--- config.mk ---
export PLATFORM = ihp-sg13g2
export DESIGN_NAME = cnt5_ctrl
export DESIGN_NICKNAME = d
export VERILOG_FILES = /design/src/rtl/cnt5_ctrl.sv
export SDC_FILE = /design/constraint.sdc
export NUM_CORES = 1
export LEC_CHECK = 0
export BUFFER_PORTS_ARGS = -buffer_cell sg13g2_buf_2
export CORE_AREA = 30 30 93 96
export DETAILED_ROUTE_END_ITERATION = 10
export DIE_AREA = 0 0 123 126
export GPL_ROUTABILITY_DRIVEN = 0
export PLACE_DENSITY_LB_ADDON = 0.05
export SYNTH_ARGS = -nofsm -noshare
export SYNTH_HDL_FRONTEND = slang
export SYNTH_SLANG_ARGS = --single-unit
--- constraint.sdc ---
create_clock -name CLOCK_50 -period 2.7 [get_ports CLOCK_50]
set_input_delay 0.405 -clock CLOCK_50 [delete_from_list [all_inputs] [get_ports CLOCK_50]]
set_output_delay 0.405 -clock CLOCK_50 [all_outputs]
set_load 0.005 [all_outputs]
--- src/rtl/cnt5_ctrl.sv ---
// rtl/cnt5_ctrl.sv - run/halt/load sequencer for the 5-digit counter (optional CNT5_CTRL_AUTORELOAD_EN)
module cnt5_ctrl #(
  parameter int LOAD_HOLD_P = 2
) (
  input  logic        CLOCK_50,
  input  logic        nReset,
  input  logic        start_n,
  input  logic        load_n,
  input  logic [7:0]  preset,
  input  logic [19:0] target,
  input  logic [19:0] count,
  output logic        cnt_enable,
  output logic        cnt_nLoad,
  output logic [7:0]  cnt_load_val,
  output logic        done,
  output logic [2:0]  state
);

  typedef enum logic [2:0] {
    S_IDLE = 3'd0,
    S_LOAD = 3'd1,
    S_RUN  = 3'd2,
    S_HALT = 3'd3,
    S_DONE = 3'd4
  } state_t;

  localparam logic [3:0] HOLD_LAST = 4'(LOAD_HOLD_P - 1);

  state_t     cur_state;
  state_t     nxt_state;
  logic       start_q;
  logic       load_q;
  logic [3:0] hold_cnt;
  logic       from_done;
  logic       start_press;
  logic       load_press;
  logic       load_entry;

  assign start_press = start_q & ~start_n;
  assign load_press  = load_q & ~load_n;
  assign load_entry  = (nxt_state == S_LOAD) && (cur_state != S_LOAD);

  // One-cycle-old copy of the buttons so a held button yields a single press
  always_ff @(posedge CLOCK_50 or negedge nReset) begin
    if (!nReset) begin
      start_q <= 1'b1;
      load_q  <= 1'b1;
    end else begin
      start_q <= start_n;
      load_q  <= load_n;
    end
  end

  // State register
  always_ff @(posedge CLOCK_50 or negedge nReset) begin
    if (!nReset) cur_state <= S_IDLE;
    else         cur_state <= nxt_state;
  end

  // Next-state logic; load always wins over start
  always_comb begin
    nxt_state = cur_state;
    case (cur_state)
      S_IDLE: begin
        if (load_press)       nxt_state = S_LOAD;
        else if (start_press) nxt_state = S_RUN;
      end
      S_LOAD: begin
        if (hold_cnt == HOLD_LAST) nxt_state = from_done ? S_RUN : S_IDLE;
      end
      S_RUN: begin
        if (load_press)            nxt_state = S_LOAD;
        else if (count == target)  nxt_state = S_DONE;
        else if (start_press)      nxt_state = S_HALT;
      end
      S_HALT: begin
        if (load_press)       nxt_state = S_LOAD;
        else if (start_press) nxt_state = S_RUN;
      end
      S_DONE: begin
`ifdef CNT5_CTRL_AUTORELOAD_EN
        nxt_state = S_LOAD;
`else
        if (load_press) nxt_state = S_LOAD;
`endif
      end
      default: nxt_state = S_IDLE;
    endcase
  end

  // Preset capture, load-hold timing and where LOAD returns to
  always_ff @(posedge CLOCK_50 or negedge nReset) begin
    if (!nReset) begin
      cnt_load_val <= 8'd0;
      hold_cnt     <= 4'd0;
      from_done    <= 1'b0;
    end else if (load_entry) begin
      cnt_load_val <= preset;
      hold_cnt     <= 4'd0;
`ifdef CNT5_CTRL_AUTORELOAD_EN
      from_done    <= (cur_state == S_DONE);
`else
      from_done    <= 1'b0;
`endif
    end else if (cur_state == S_LOAD) begin
      hold_cnt <= hold_cnt + 4'd1;
    end
  end

  assign cnt_enable = (cur_state == S_RUN);
  assign cnt_nLoad  = (cur_state != S_LOAD);
  assign done       = (cur_state == S_DONE);
  assign state      = cur_state;

endmodule
Word level (Yosys, flattened, before mapping)
Index checks and enable logic that the tools add are counted.
Word-level totals
  register bits: 17
  output and inout bits: 14
  logic and storage cells: 32
Operators by class
  add/subtract/negate cells: 1
  equal/unequal tests: 8
  mux-type cells: 10
  bitwise gates (word level): 4
  reductions and logical operators: 4
Operator list (number)
  two-way mux 3 bit: 7
  equality test 20 bit: 1
  one-hot mux 3 bit (4 select lines): 1
  two-way mux 4 bit: 2
  equality test 3 x 1 -> 1 bit (second input constant): 2
  equality test 3 x 2 -> 1 bit (second input constant): 2
  adder 4 x 1 -> 4 bit (second input constant): 1
  equality test 4 x 1 -> 1 bit (second input constant): 1
  equality test 3 bit (second input constant): 1
  logical NOT 3 bit: 1
  inequality test 3 x 1 -> 1 bit (second input constant): 1
  bitwise AND 1 bit: 2
  NOT 1 bit: 2
  nonzero test 2 bit: 1
  OR reduction 2 bit: 1
  logical AND 1 bit: 1

Depth between registers and ports, before layout
Gate-level depths: netlist (run 1).
  word-level depth: 9
  mapped depth: 6
  gate-level depth less buffers: 5

Least setup slack after synthesis (run 1)
No wires, ideal clock.
  path type: input-to-reg
  start point: in target[18]
  end point: reg cur_state[1] (netlist: state[1])
  setup time: 0.125 ns
  data arrival time: 0.993 ns
  required time: 2.575 ns
  setup slack: 1.582 ns
  stages on the path: 5
  cell sequence: xor2_1 > nor4_1 > nand3_1 > nor4_1 > nor4_1
Between the ends
  longest elaborated chain between the ends: 4
Ends and longest elaborated chain
  from (decl): RTL line 10  | input logic [19:0] target,
  equality test 20 bit: RTL line 73  | else if (count == target) nxt_state = S_DONE;
  two-way mux 3 bit: RTL line 73
  two-way mux 3 bit: RTL line 72  | if (load_press) nxt_state = S_LOAD;
  one-hot mux 3 bit (4 select lines): RTL line 63  | case (cur_state)
  via nxt_state[1]: RTL line 30  | state_t nxt_state;
  to (signal assigned): RTL line 57  | else cur_state <= nxt_state;
  to (decl): RTL line 29  | state_t cur_state;
The timed path passes the listed nets, and every way through them passes these cells.
A chain may end at the register's enable or synchronous reset.

Worst setup path after layout (run 1)
  start point: reg cur_state[0] (netlist: state[0])
  end point: out cnt_nLoad
Between the ends
  longest elaborated chain between the ends: 1
Ends and longest elaborated chain
  inequality test 3 x 1 -> 1 bit: RTL line 111  | assign cnt_nLoad = (cur_state != S_LOAD);
  to (decl): RTL line 13  | output logic cnt_nLoad,
Every way passes these cells.

==> flow_metrics.py, run 1 <==
metrics = {
    "run_status": {
        "status": "complete, no violations",
    },
    "worst_setup_path": {
        "r2r_slack_ns": 1.54,
        "crit_slowest_cell": "dfrbpq_1",
        "cp.required_ns": 2.30,
        "worstSetupStartpointType": "flop",
        "critPathLaunch": "state[0]$_DFF_PN0_",
        "rr_startpoint": "state[0]$_DFF_PN0_",
        "path_cells": "inv_1 > nor3_2 > inv_1 > buf_2",
        "cp.arrival_ns": 0.91,
        "crit_path_end_kind": "primary output",
        "crit_top_cell": "inv_1",
        "crit_fanout": 6,
        "critical_path_class": "reg -> out",
        "crit_path_max_incr_delay_ns": 0.25,
    },
    "floorplan": {
        "io_pins": 66,
        "rows": 17,
        "start_util": 0.433,
        "die_area_um2": 15500,
        "die-height_um": 126,
        "tap_cells": 0,
        "die-width_um": 123,
        "core_area_um2": 4010,
    },
    "timing": {
        "tightestPinTransition_ns": 0.220,
        "finalSetupViolCount": 0,
        "finalMaxSlewViolations": 0,
        "finalCriticalPeriod_ns": 1.32,
        "slew_headroom": 0.912,
        "hold_violations": 0,
        "skew_ns": 0.00795,
        "drv_fanout": 0,
        "timing.fmax_mhz": 760,
        "rsz0062_at_grt": "no",
        "period_share": 0.487,
        "tns_ns": 0,
        "fin_hold_ws_ns": 0.313,
    },
    "final_layout": {
        "synthToLayoutAreaGrowth_pct": 37.4,
        "diodes": 0,
        "layout-drive-gt1-share": 0.429,
        "design_area_um2": 2390,
        "fin_nets": 219,
        "final_common_cell": "buf_2",
        "final_cell_mix": "buf_2 (70), xor2_1 (23), dfrbpq_1 (17), nor4_1 (10), inv_1 (9)",
        "fin_util": 0.595,
        "n_fill_cell": 242,
    },
    "global_routing": {
        "grt_overflow": 0,
        "first_global_vias": 969,
        "grt_max_degree": 9,
        "grt_first_pass_wirelength_um": 6900,
        "gr-usage-all-layers": 0.0430,
        "antenna_found_initial": 0,
    },
    "placed_design": {
        "place_area_um2": 2330,
        "io_buffers": 65,
        "dpl.hpwl_um": 4280,
    },
    "route": {
        "drc_errors": 0,
        "wl_per_cell_um": 28.7,
        "antenna_left": 0,
        "via_count": 835,
        "wl_um": 4820,
        "vias_per_cell": 4.97,
        "drt-metal2-wl_um": 2380,
        "metal3WireLength_um": 2440,
        "firstDrtPassIters": 3,
        "wl_metal4_um": 0,
        "first_iter_violations": 12,
    },
    "hold_path": {
        "hp-class": "reg -> reg",
        "hp-start": "load_q$_DFF_PN1_",
    },
    "cts": {
        "cts_root_buffer": "buf_2",
        "cts_resized": 0,
        "ctsLongestPathBuffers": 2,
        "insertion_delay_ns": 0.19,
        "cts_buffers": 5,
        "clk_pin_slew_worst_paths_ns": 0.06,
        "tritoncts": "built",
        "cts_max_level": 2,
        "cts_sinks": 17,
        "cts_hold_buf": 0,
        "postCtsSetupBuffers": 0,
    },
    "yosys": {
        "synthCells": 93,
        "synth_seq_area_share": 0.479,
        "yosysWarnings": 1,
        "synth-seq-cells": 17,
        "synth_cell_type_count": 21,
        "synthesis.area_um2": 1740,
        "syn-num-nets": 145,
        "avgSynthCellArea_um2": 18.7,
    },
    "pwr": {
        "p_per_area_nw_per_um2": 360,
        "finalPower_mw": 0.861,
        "peakVddDrop_mv": 0.809,
        "leakage_nw": 111,
    },
    "job": {
        "cap_viol_max_count": 0,
    },
}
## power by group
part	switching [mW]	internal, mW
registers	0.0444	0.473
logic	0.104	0.141
clock network	0.0572	0.0401
## flip-flops by register name, summed over array words and instances (netlist names)
name	count
start_q	1
load_q	1
state	3
hold_cnt	4
cnt_load_val	8
## final timing paths
path                       depth (start not counted)                          end
max reg2reg                                        5  cnt_load_val[1]$_DFFE_PN0P_
max                                                4                    cnt_nLoad
max in group asynchronous                          2  cnt_load_val[6]$_DFFE_PN0P_
min reg2reg                                        2           state[1]$_DFF_PN0_
min                                                2           state[1]$_DFF_PN0_
min in group asynchronous                          1      hold_cnt[0]$_DFFE_PN0P_
## final cells by class
class / instances / area, um^2 / area share
inverter: 6 / 32.7 / 0.0137
multi-input combinational: 69 / 849 / 0.356
timing repair buffer: 68 / 611 / 0.256
clock buffer: 5 / 45.4 / 0.0190
clock inverter: 3 / 16.3 / 0.00684
sequential: 17 / 833 / 0.349
## cell usage after synthesis
cell	number	area [um^2]
nand4_1	1	10.9
xnor2_1	1	14.5
a21oi_2	1	14.5
nor4_1	10	109
xor2_1	23	334
a21o_1	1	12.7
nand2b_1	1	9.07
mux2_1	8	145
or2_1	1	9.07
nor2_1	7	50.8
dfrbpq_1	17	833
nor3_2	1	16.3
nand3_1	2	18.1
and3_1	1	12.7
inv_1	6	32.7
nand2_1	4	29.0
o21ai_1	1	9.07
buf_8	1	23.6
nor2b_1	1	9.07
nor3_1	3	27.2
a21oi_1	2	18.1
## worst max-delay path, delay by kind of cell (launching register included)
| family | cells | cell delay (ns) |
|---|---|---|
| buffers and inverters | 3 | 0.26 |
| flip-flops | 1 | 0.25 |
| AND/OR/NAND/NOR | 1 | 0.20 |
## through the flow
step           instances  worst slack, ns
3_5_place_dp         160             1.35
4_1_cts              168             1.37
3_3_place_gp         160             1.38
6_report             168             1.38
2_1_floorplan         93             1.58
5_1_grt              168             1.29
## cell families (layout without fill, tap and decap cells)
| group | count (synthesis) | after routing | synth area share |
|---|---|---|---|
| simple gates | 32 | 32 | 0.173 |
| xor+xnor | 24 | 24 | 0.200 |
| flops | 17 | 17 | 0.479 |
| mux | 8 | 8 | 0.0835 |
| buf+inv | 7 | 82 | 0.0324 |
| compound gates | 5 | 5 | 0.0313 |
## routing by layer
layer / up-vias / track usage / share of wire
Metal1: 479 / - / -
Metal2: 356 / 0.0947 / 0.49
Metal3: 0 / 0.0790 / 0.51
Metal4: 0 / 0 / 0
Metal5: - / 0 / 0
No activity file was read; power rests on OpenSTA's default activity.
==> run 2: changes to the inputs <==
--- a/config.mk
+++ b/config.mk
@@ -6,9 +6,9 @@
 export NUM_CORES = 1
 export LEC_CHECK = 0
 export BUFFER_PORTS_ARGS = -buffer_cell sg13g2_buf_2
-export CORE_AREA = 30 30 93 96
+export CORE_MARGIN = 30
+export CORE_UTILIZATION = 44
 export DETAILED_ROUTE_END_ITERATION = 10
-export DIE_AREA = 0 0 123 126
 export GPL_ROUTABILITY_DRIVEN = 0
 export PLACE_DENSITY_LB_ADDON = 0.05
 export SYNTH_ARGS = -nofsm -noshare
==> constraint.sdc (replaced) <==
create_clock -name CLOCK_50 -period 1.3 [get_ports CLOCK_50]
set_input_delay 0.195 -clock CLOCK_50 [delete_from_list [all_inputs] [get_ports CLOCK_50]]
set_output_delay 0.195 -clock CLOCK_50 [all_outputs]
set_load 0.005 [all_outputs]
==> flow_metrics.py, run 2 (synthesis results as in run 1) <==
metrics = {
    "cts": {
        "clk_pin_slew_worst_paths_ns": 0.06,
        "ctsLongestPathBuffers": 2,
        "cts_max_level": 2,
        "cts_resized": 0,
        "insertion_delay_ns": 0.19,
        "tritoncts": "built",
        "postCtsSetupBuffers": 0,
        "cts_root_buffer": "buf_2",
        "cts_sinks": 17,
        "cts_buffers": 5,
        "cts_hold_buf": 0,
    },
    "floorplan": {
        "die_area_um2": 15100,
        "start_util": 0.461,
        "io_pins": 66,
        "rows": 16,
        "tap_cells": 0,
        "die-height_um": 123,
        "core_area_um2": 3770,
        "die-width_um": 123,
    },
    "timing": {
        "finalSetupViolCount": 0,
        "period_share": 0.812,
        "rsz0062_at_grt": "no",
        "slew_headroom": 0.906,
        "finalCriticalPeriod_ns": 1.06,
        "tns_ns": 0,
        "hold_violations": 0,
        "finalMaxSlewViolations": 0,
        "tightestPinTransition_ns": 0.235,
        "skew_ns": 0.0109,
        "drv_fanout": 0,
        "timing.fmax_mhz": 947,
    },
    "final_layout": {
        "n_fill_cell": 205,
        "design_area_um2": 2400,
        "final_common_cell": "buf_2",
        "top_register": "cnt_load_val",
        "layout-drive-gt1-share": 0.435,
        "final-instance-count-excl-fill": 168,
        "largest_register_ffs": 8,
        "diodes": 0,
        "synthToLayoutAreaGrowth_pct": 38.3,
        "fin_util": 0.637,
        "final_cell_mix": "buf_2 (70), xor2_1 (23), dfrbpq_1 (17), nor4_1 (10), inv_1 (9)",
        "fin_nets": 219,
    },
    "route": {
        "firstDrtPassIters": 4,
        "via_count": 856,
        "first_iter_violations": 20,
        "wl_metal4_um": 15,
        "vias_per_cell": 5.10,
        "wl_per_cell_um": 28.9,
        "antenna_left": 0,
        "drc_errors": 0,
        "metal3WireLength_um": 2020,
        "wl_um": 4850,
        "drt-metal2-wl_um": 2820,
    },
    "hold_path": {
        "hp-class": "in -> reg",
        "hold_depth": 2,
    },
    "worst_setup_path": {
        "cp.required_ns": 1.11,
        "critical_path_class": "reg -> out",
        "worstSetupStartpointType": "flop",
        "crit_path_end_kind": "primary output",
        "crit_fanout": 6,
        "cp.arrival_ns": 0.86,
        "rr_worst_depth": 5,
    },
    "pwr": {
        "finalPower_mw": 1.79,
        "combPwrFrac": 0.286,
        "netSwitchingFraction": 0.238,
        "p_int_mw": 1.37,
        "peakVddDrop_mv": 5.13,
        "switchingPower_mw": 0.427,
        "seq_power_share": 0.601,
        "clkPwrFrac": 0.113,
        "leakage_nw": 98.3,
        "p_per_area_nw_per_um2": 746,
    },
    "global_routing": {
        "gr-usage-all-layers": 0.0440,
        "grt_max_degree": 9,
        "grt_overflow": 0,
        "grt_first_pass_wirelength_um": 7010,
        "first_global_vias": 960,
        "antenna_found_initial": 0,
    },
    "placed_design": {
        "place_area_um2": 2340,
        "dp.cells": 160,
        "io_buffers": 65,
        "dpl.hpwl_um": 4300,
    },
    "run_status": {
        "status": "complete, no violations",
    },
    "job": {
        "cap_viol_max_count": 0,
    },
}
==> run 2: cell types whose count changed in the layout (fill, tap and decap cells not counted) <==
cell,previous run,this run
buf_1,3,2
buf_8,0,1
==> run 2: routing by layer <==
| metal | part of all wire | vias up | global-route usage |
|---|---|---|---|
| Metal5 | 0 | - | 0 |
| Metal4 | 0.0031 | 0 | 0 |
| Metal3 | 0.42 | 6 | 0.0678 |
| Metal1 | - | 478 | - |
| Metal2 | 0.58 | 372 | 0.113 |
==> run 2: path summary, 6_finish.rpt <==
path                       slack (ns)                          end                         from
setup / recovery                 0.24                    cnt_nLoad           state[0]$_DFF_PN0_
hold / removal                   0.12            start_q$_DFF_PN1_                      start_n
setup reg to reg                 0.27  cnt_load_val[1]$_DFFE_PN0P_           state[0]$_DFF_PN0_
hold reg to reg                  0.32  cnt_load_val[7]$_DFFE_PN0P_  cnt_load_val[7]$_DFFE_PN0P_
max in group asynchronous        0.82  cnt_load_val[1]$_DFFE_PN0P_                       nReset
min in group asynchronous        0.17             load_q$_DFF_PN1_                       nReset
==> run 2: stage by stage <==
step | hold slack [ns] | setup WS (ns)
floorplan | 0.246 | 0.392
global route | 0.101 | 0.153
CTS | 0.117 | 0.229
detailed placement | 0.309 | 0.201
finish | 0.119 | 0.245
global placement | 0.303 | 0.227
==> run 2: worst max-delay path, cell delays in order (launching register included) <==
cell	delay, ns
dfrbpq_1	0.25
inv_1	0.11
nor3_2	0.18
inv_1	0.06
buf_2	0.08
==> run 2: final cells by class <==
type	instances	area (um^2)	share of cell area
inverters	6	32.7	0.0136
flip-flops and latches	17	833	0.346
clock buffers	5	45.4	0.0189
multi-input cells	69	849	0.353
clock inverters	3	16.3	0.00679
repair buffers	68	628	0.261
==> run 2: power groups by stage <==
stage               Clock (mW)  Sequential, mW  Combinational (mW)
floorplan                    0            1.07               0.274
global placement             0            1.08               0.516
detailed placement           0            1.09               0.526
CTS                      0.206            1.08               0.529
global route             0.229            1.10               0.574
finish                   0.203            1.08               0.513
==> run 3: changes to the inputs <==
==> constraint.sdc (replaced) <==
create_clock -name CLOCK_50 -period 1 [get_ports CLOCK_50]
set_input_delay 0.15 -clock CLOCK_50 [delete_from_list [all_inputs] [get_ports CLOCK_50]]
set_output_delay 0.15 -clock CLOCK_50 [all_outputs]
set_load 0.005 [all_outputs]
==> flow_metrics.py, run 3 (synthesis results as in run 1) <==
metrics = {
    "cts": {
        "cts_buffers": 5,
        "clk_pin_slew_worst_paths_ns": 0.06,
        "tritoncts": "built",
        "cts_sinks": 17,
        "insertion_delay_ns": 0.19,
        "ctsLongestPathBuffers": 2,
        "cts_root_buffer": "buf_2",
        "cts_max_level": 2,
        "cts_hold_buf": 0,
    },
    "worst_setup_path": {
        "cp.arrival_ns": 1.00,
        "crit_path_end_kind": "flop",
        "r2r_slack_ns": 0.07,
        "crit_slowest_cell": "dfrbpq_1",
        "critPathLaunch": "state[2]$_DFF_PN0_",
        "r2r_end": "cnt_load_val[1]$_DFFE_PN0P_",
        "worstSetupStartpointType": "flop",
        "cp.required_ns": 1.07,
        "rr_startpoint": "state[2]$_DFF_PN0_",
        "path_cells": "nand2b_2 > a21oi_2 > buf_2 > mux2_1",
        "rr_worst_depth": 4,
        "cp_top_family": "flip-flops",
        "worst-path-buf-inv": 1,
        "critical_path_class": "reg -> reg",
        "crit_path_max_incr_delay_ns": 0.25,
        "crit_fanout": 6,
    },
    "timing": {
        "skew_ns": 0.00750,
        "finalSetupViolCount": 0,
        "rsz0062_at_grt": "no",
        "period_share": 0.929,
        "timing.fmax_mhz": 1080,
        "finalCriticalPeriod_ns": 0.929,
        "finalMaxSlewViolations": 0,
        "drv_fanout": 0,
        "slew_headroom": 0.911,
        "tightestPinTransition_ns": 0.223,
        "hold_violations": 0,
        "setup_ws_ns": 0.0711,
    },
    "global_routing": {
        "grt_first_pass_wirelength_um": 6750,
        "antenna_found_initial": 0,
        "grt_max_degree": 9,
        "first_global_vias": 922,
        "gr-usage-all-layers": 0.0428,
        "grt_overflow": 0,
    },
    "run_status": {
        "status": "complete, no violations",
    },
    "pwr": {
        "leakage_nw": 92.8,
        "peakVddDrop_mv": 7.12,
        "finalPower_mw": 2.38,
        "p_per_area_nw_per_um2": 971,
    },
    "floorplan": {
        "start_util": 0.461,
        "die-width_um": 123,
        "io_pins": 66,
        "tap_cells": 0,
        "die-height_um": 123,
        "core_area_um2": 3770,
        "die_area_um2": 15100,
        "rows": 16,
    },
    "final_layout": {
        "synthToLayoutAreaGrowth_pct": 40.8,
        "fin_util": 0.649,
        "largest_register_ffs": 8,
        "fin_nets": 225,
        "final_common_cell": "buf_2",
        "final_cell_mix": "buf_2 (72), xor2_1 (23), dfrbpq_1 (16), nor4_1 (10)",
        "n_fill_cell": 219,
        "diodes": 0,
        "top_register": "cnt_load_val",
        "layout-drive-gt1-share": 0.448,
        "final-instance-count-excl-fill": 174,
    },
    "job": {
        "cap_viol_max_count": 0,
    },
    "route": {
        "wl_metal4_um": 35,
        "firstDrtPassIters": 4,
        "first_iter_violations": 20,
        "vias_per_cell": 5.01,
        "antenna_left": 0,
        "wl_per_cell_um": 27.7,
        "drc_errors": 0,
        "metal3WireLength_um": 2020,
        "drt-metal2-wl_um": 2770,
        "via_count": 872,
        "wl_um": 4820,
    },
    "placed_design": {
        "dpl.hpwl_um": 4210,
        "io_buffers": 65,
        "dp.cells": 162,
        "dp_slack_ns": -0.0395,
    },
    "hold_path": {
        "min_to": "load_q$_DFF_PN1_",
        "hold_depth": 2,
        "hp-start": "load_n",
        "hp-class": "in -> reg",
    },
}
[run 3: cell type report]
class / count / area [um^2] / area share
multi-input cells: 69 / 858 / 0.351
flip-flops and latches: 17 / 835 / 0.341
inverters: 6 / 34.5 / 0.0141
clock inverters: 3 / 16.3 / 0.00667
repair buffers: 74 / 659 / 0.269
clock buffers: 5 / 45.4 / 0.0185
[run 3: worst reg2reg max path: stages, from the launching register on]
cell and delay [ns]:
dfrbpq_1 0.25, nand2b_2 0.16, a21oi_2 0.09, buf_2 0.14, mux2_1 0.18
[run 3: worst max-delay path by stage]
stage / slack [ns] / to / depth (start not counted)
after CTS: 0.004 / cnt_enable / 3
final: 0.07 / cnt_load_val[1]$_DFFE_PN0P_ / 4
after detailed placement: -0.04 / state[1]$_DFF_PN0_ / 6
after global routing: 0.002 / cnt_nLoad / 4
after floorplan: 0.10 / cnt_load_val[0]$_DFFE_PN0P_ / 5
after global placement: -0.02 / state[1]$_DFF_PN0_ / 6
[run 3: repair_timing]
| item | 4_1_cts | 5_1_grt |
|---|---|---|
| pin swaps | 0 | 1 |
| endpoints found under the hold margin | 0 | 0 |
| gates resized for setup | 0 | 4 |
| setup buffers | 1 | 3 |
| setup endpoints to repair | 1 | 2 |
| cloned | 0 | 0 |
[run 3: power by group]
part / internal, mW / total (mW) / switching, mW
sequential: 1.28 / 1.39 / 0.106
clock: 0.108 / 0.267 / 0.159
combinational: 0.416 / 0.723 / 0.307
total: 1.80 / 2.38 / 0.572
[run 3: per-layer routing]
| layer | part of all wire | up-vias | global-route usage |
|---|---|---|---|
| Metal1 | - | 490 | - |
| Metal5 | 0 | - | 0 |
| Metal2 | 0.57 | 378 | 0.107 |
| Metal3 | 0.42 | 4 | 0.0690 |
| Metal4 | 0.0073 | 0 | 0 |
[run 3: stage by stage]
stage / cell area (um^2) / hold WS [ns] / setup TNS, ns
6_report: 2450 / 0.0733 / 0
5_1_grt: 2450 / 0.0448 / 0
4_1_cts: 2410 / 0.0567 / 0
3_5_place_dp: 2340 / 0.275 / -0.0490
3_3_place_gp: 2340 / 0.270 / -0.0246
2_1_floorplan: 1740 / 0.201 / 0
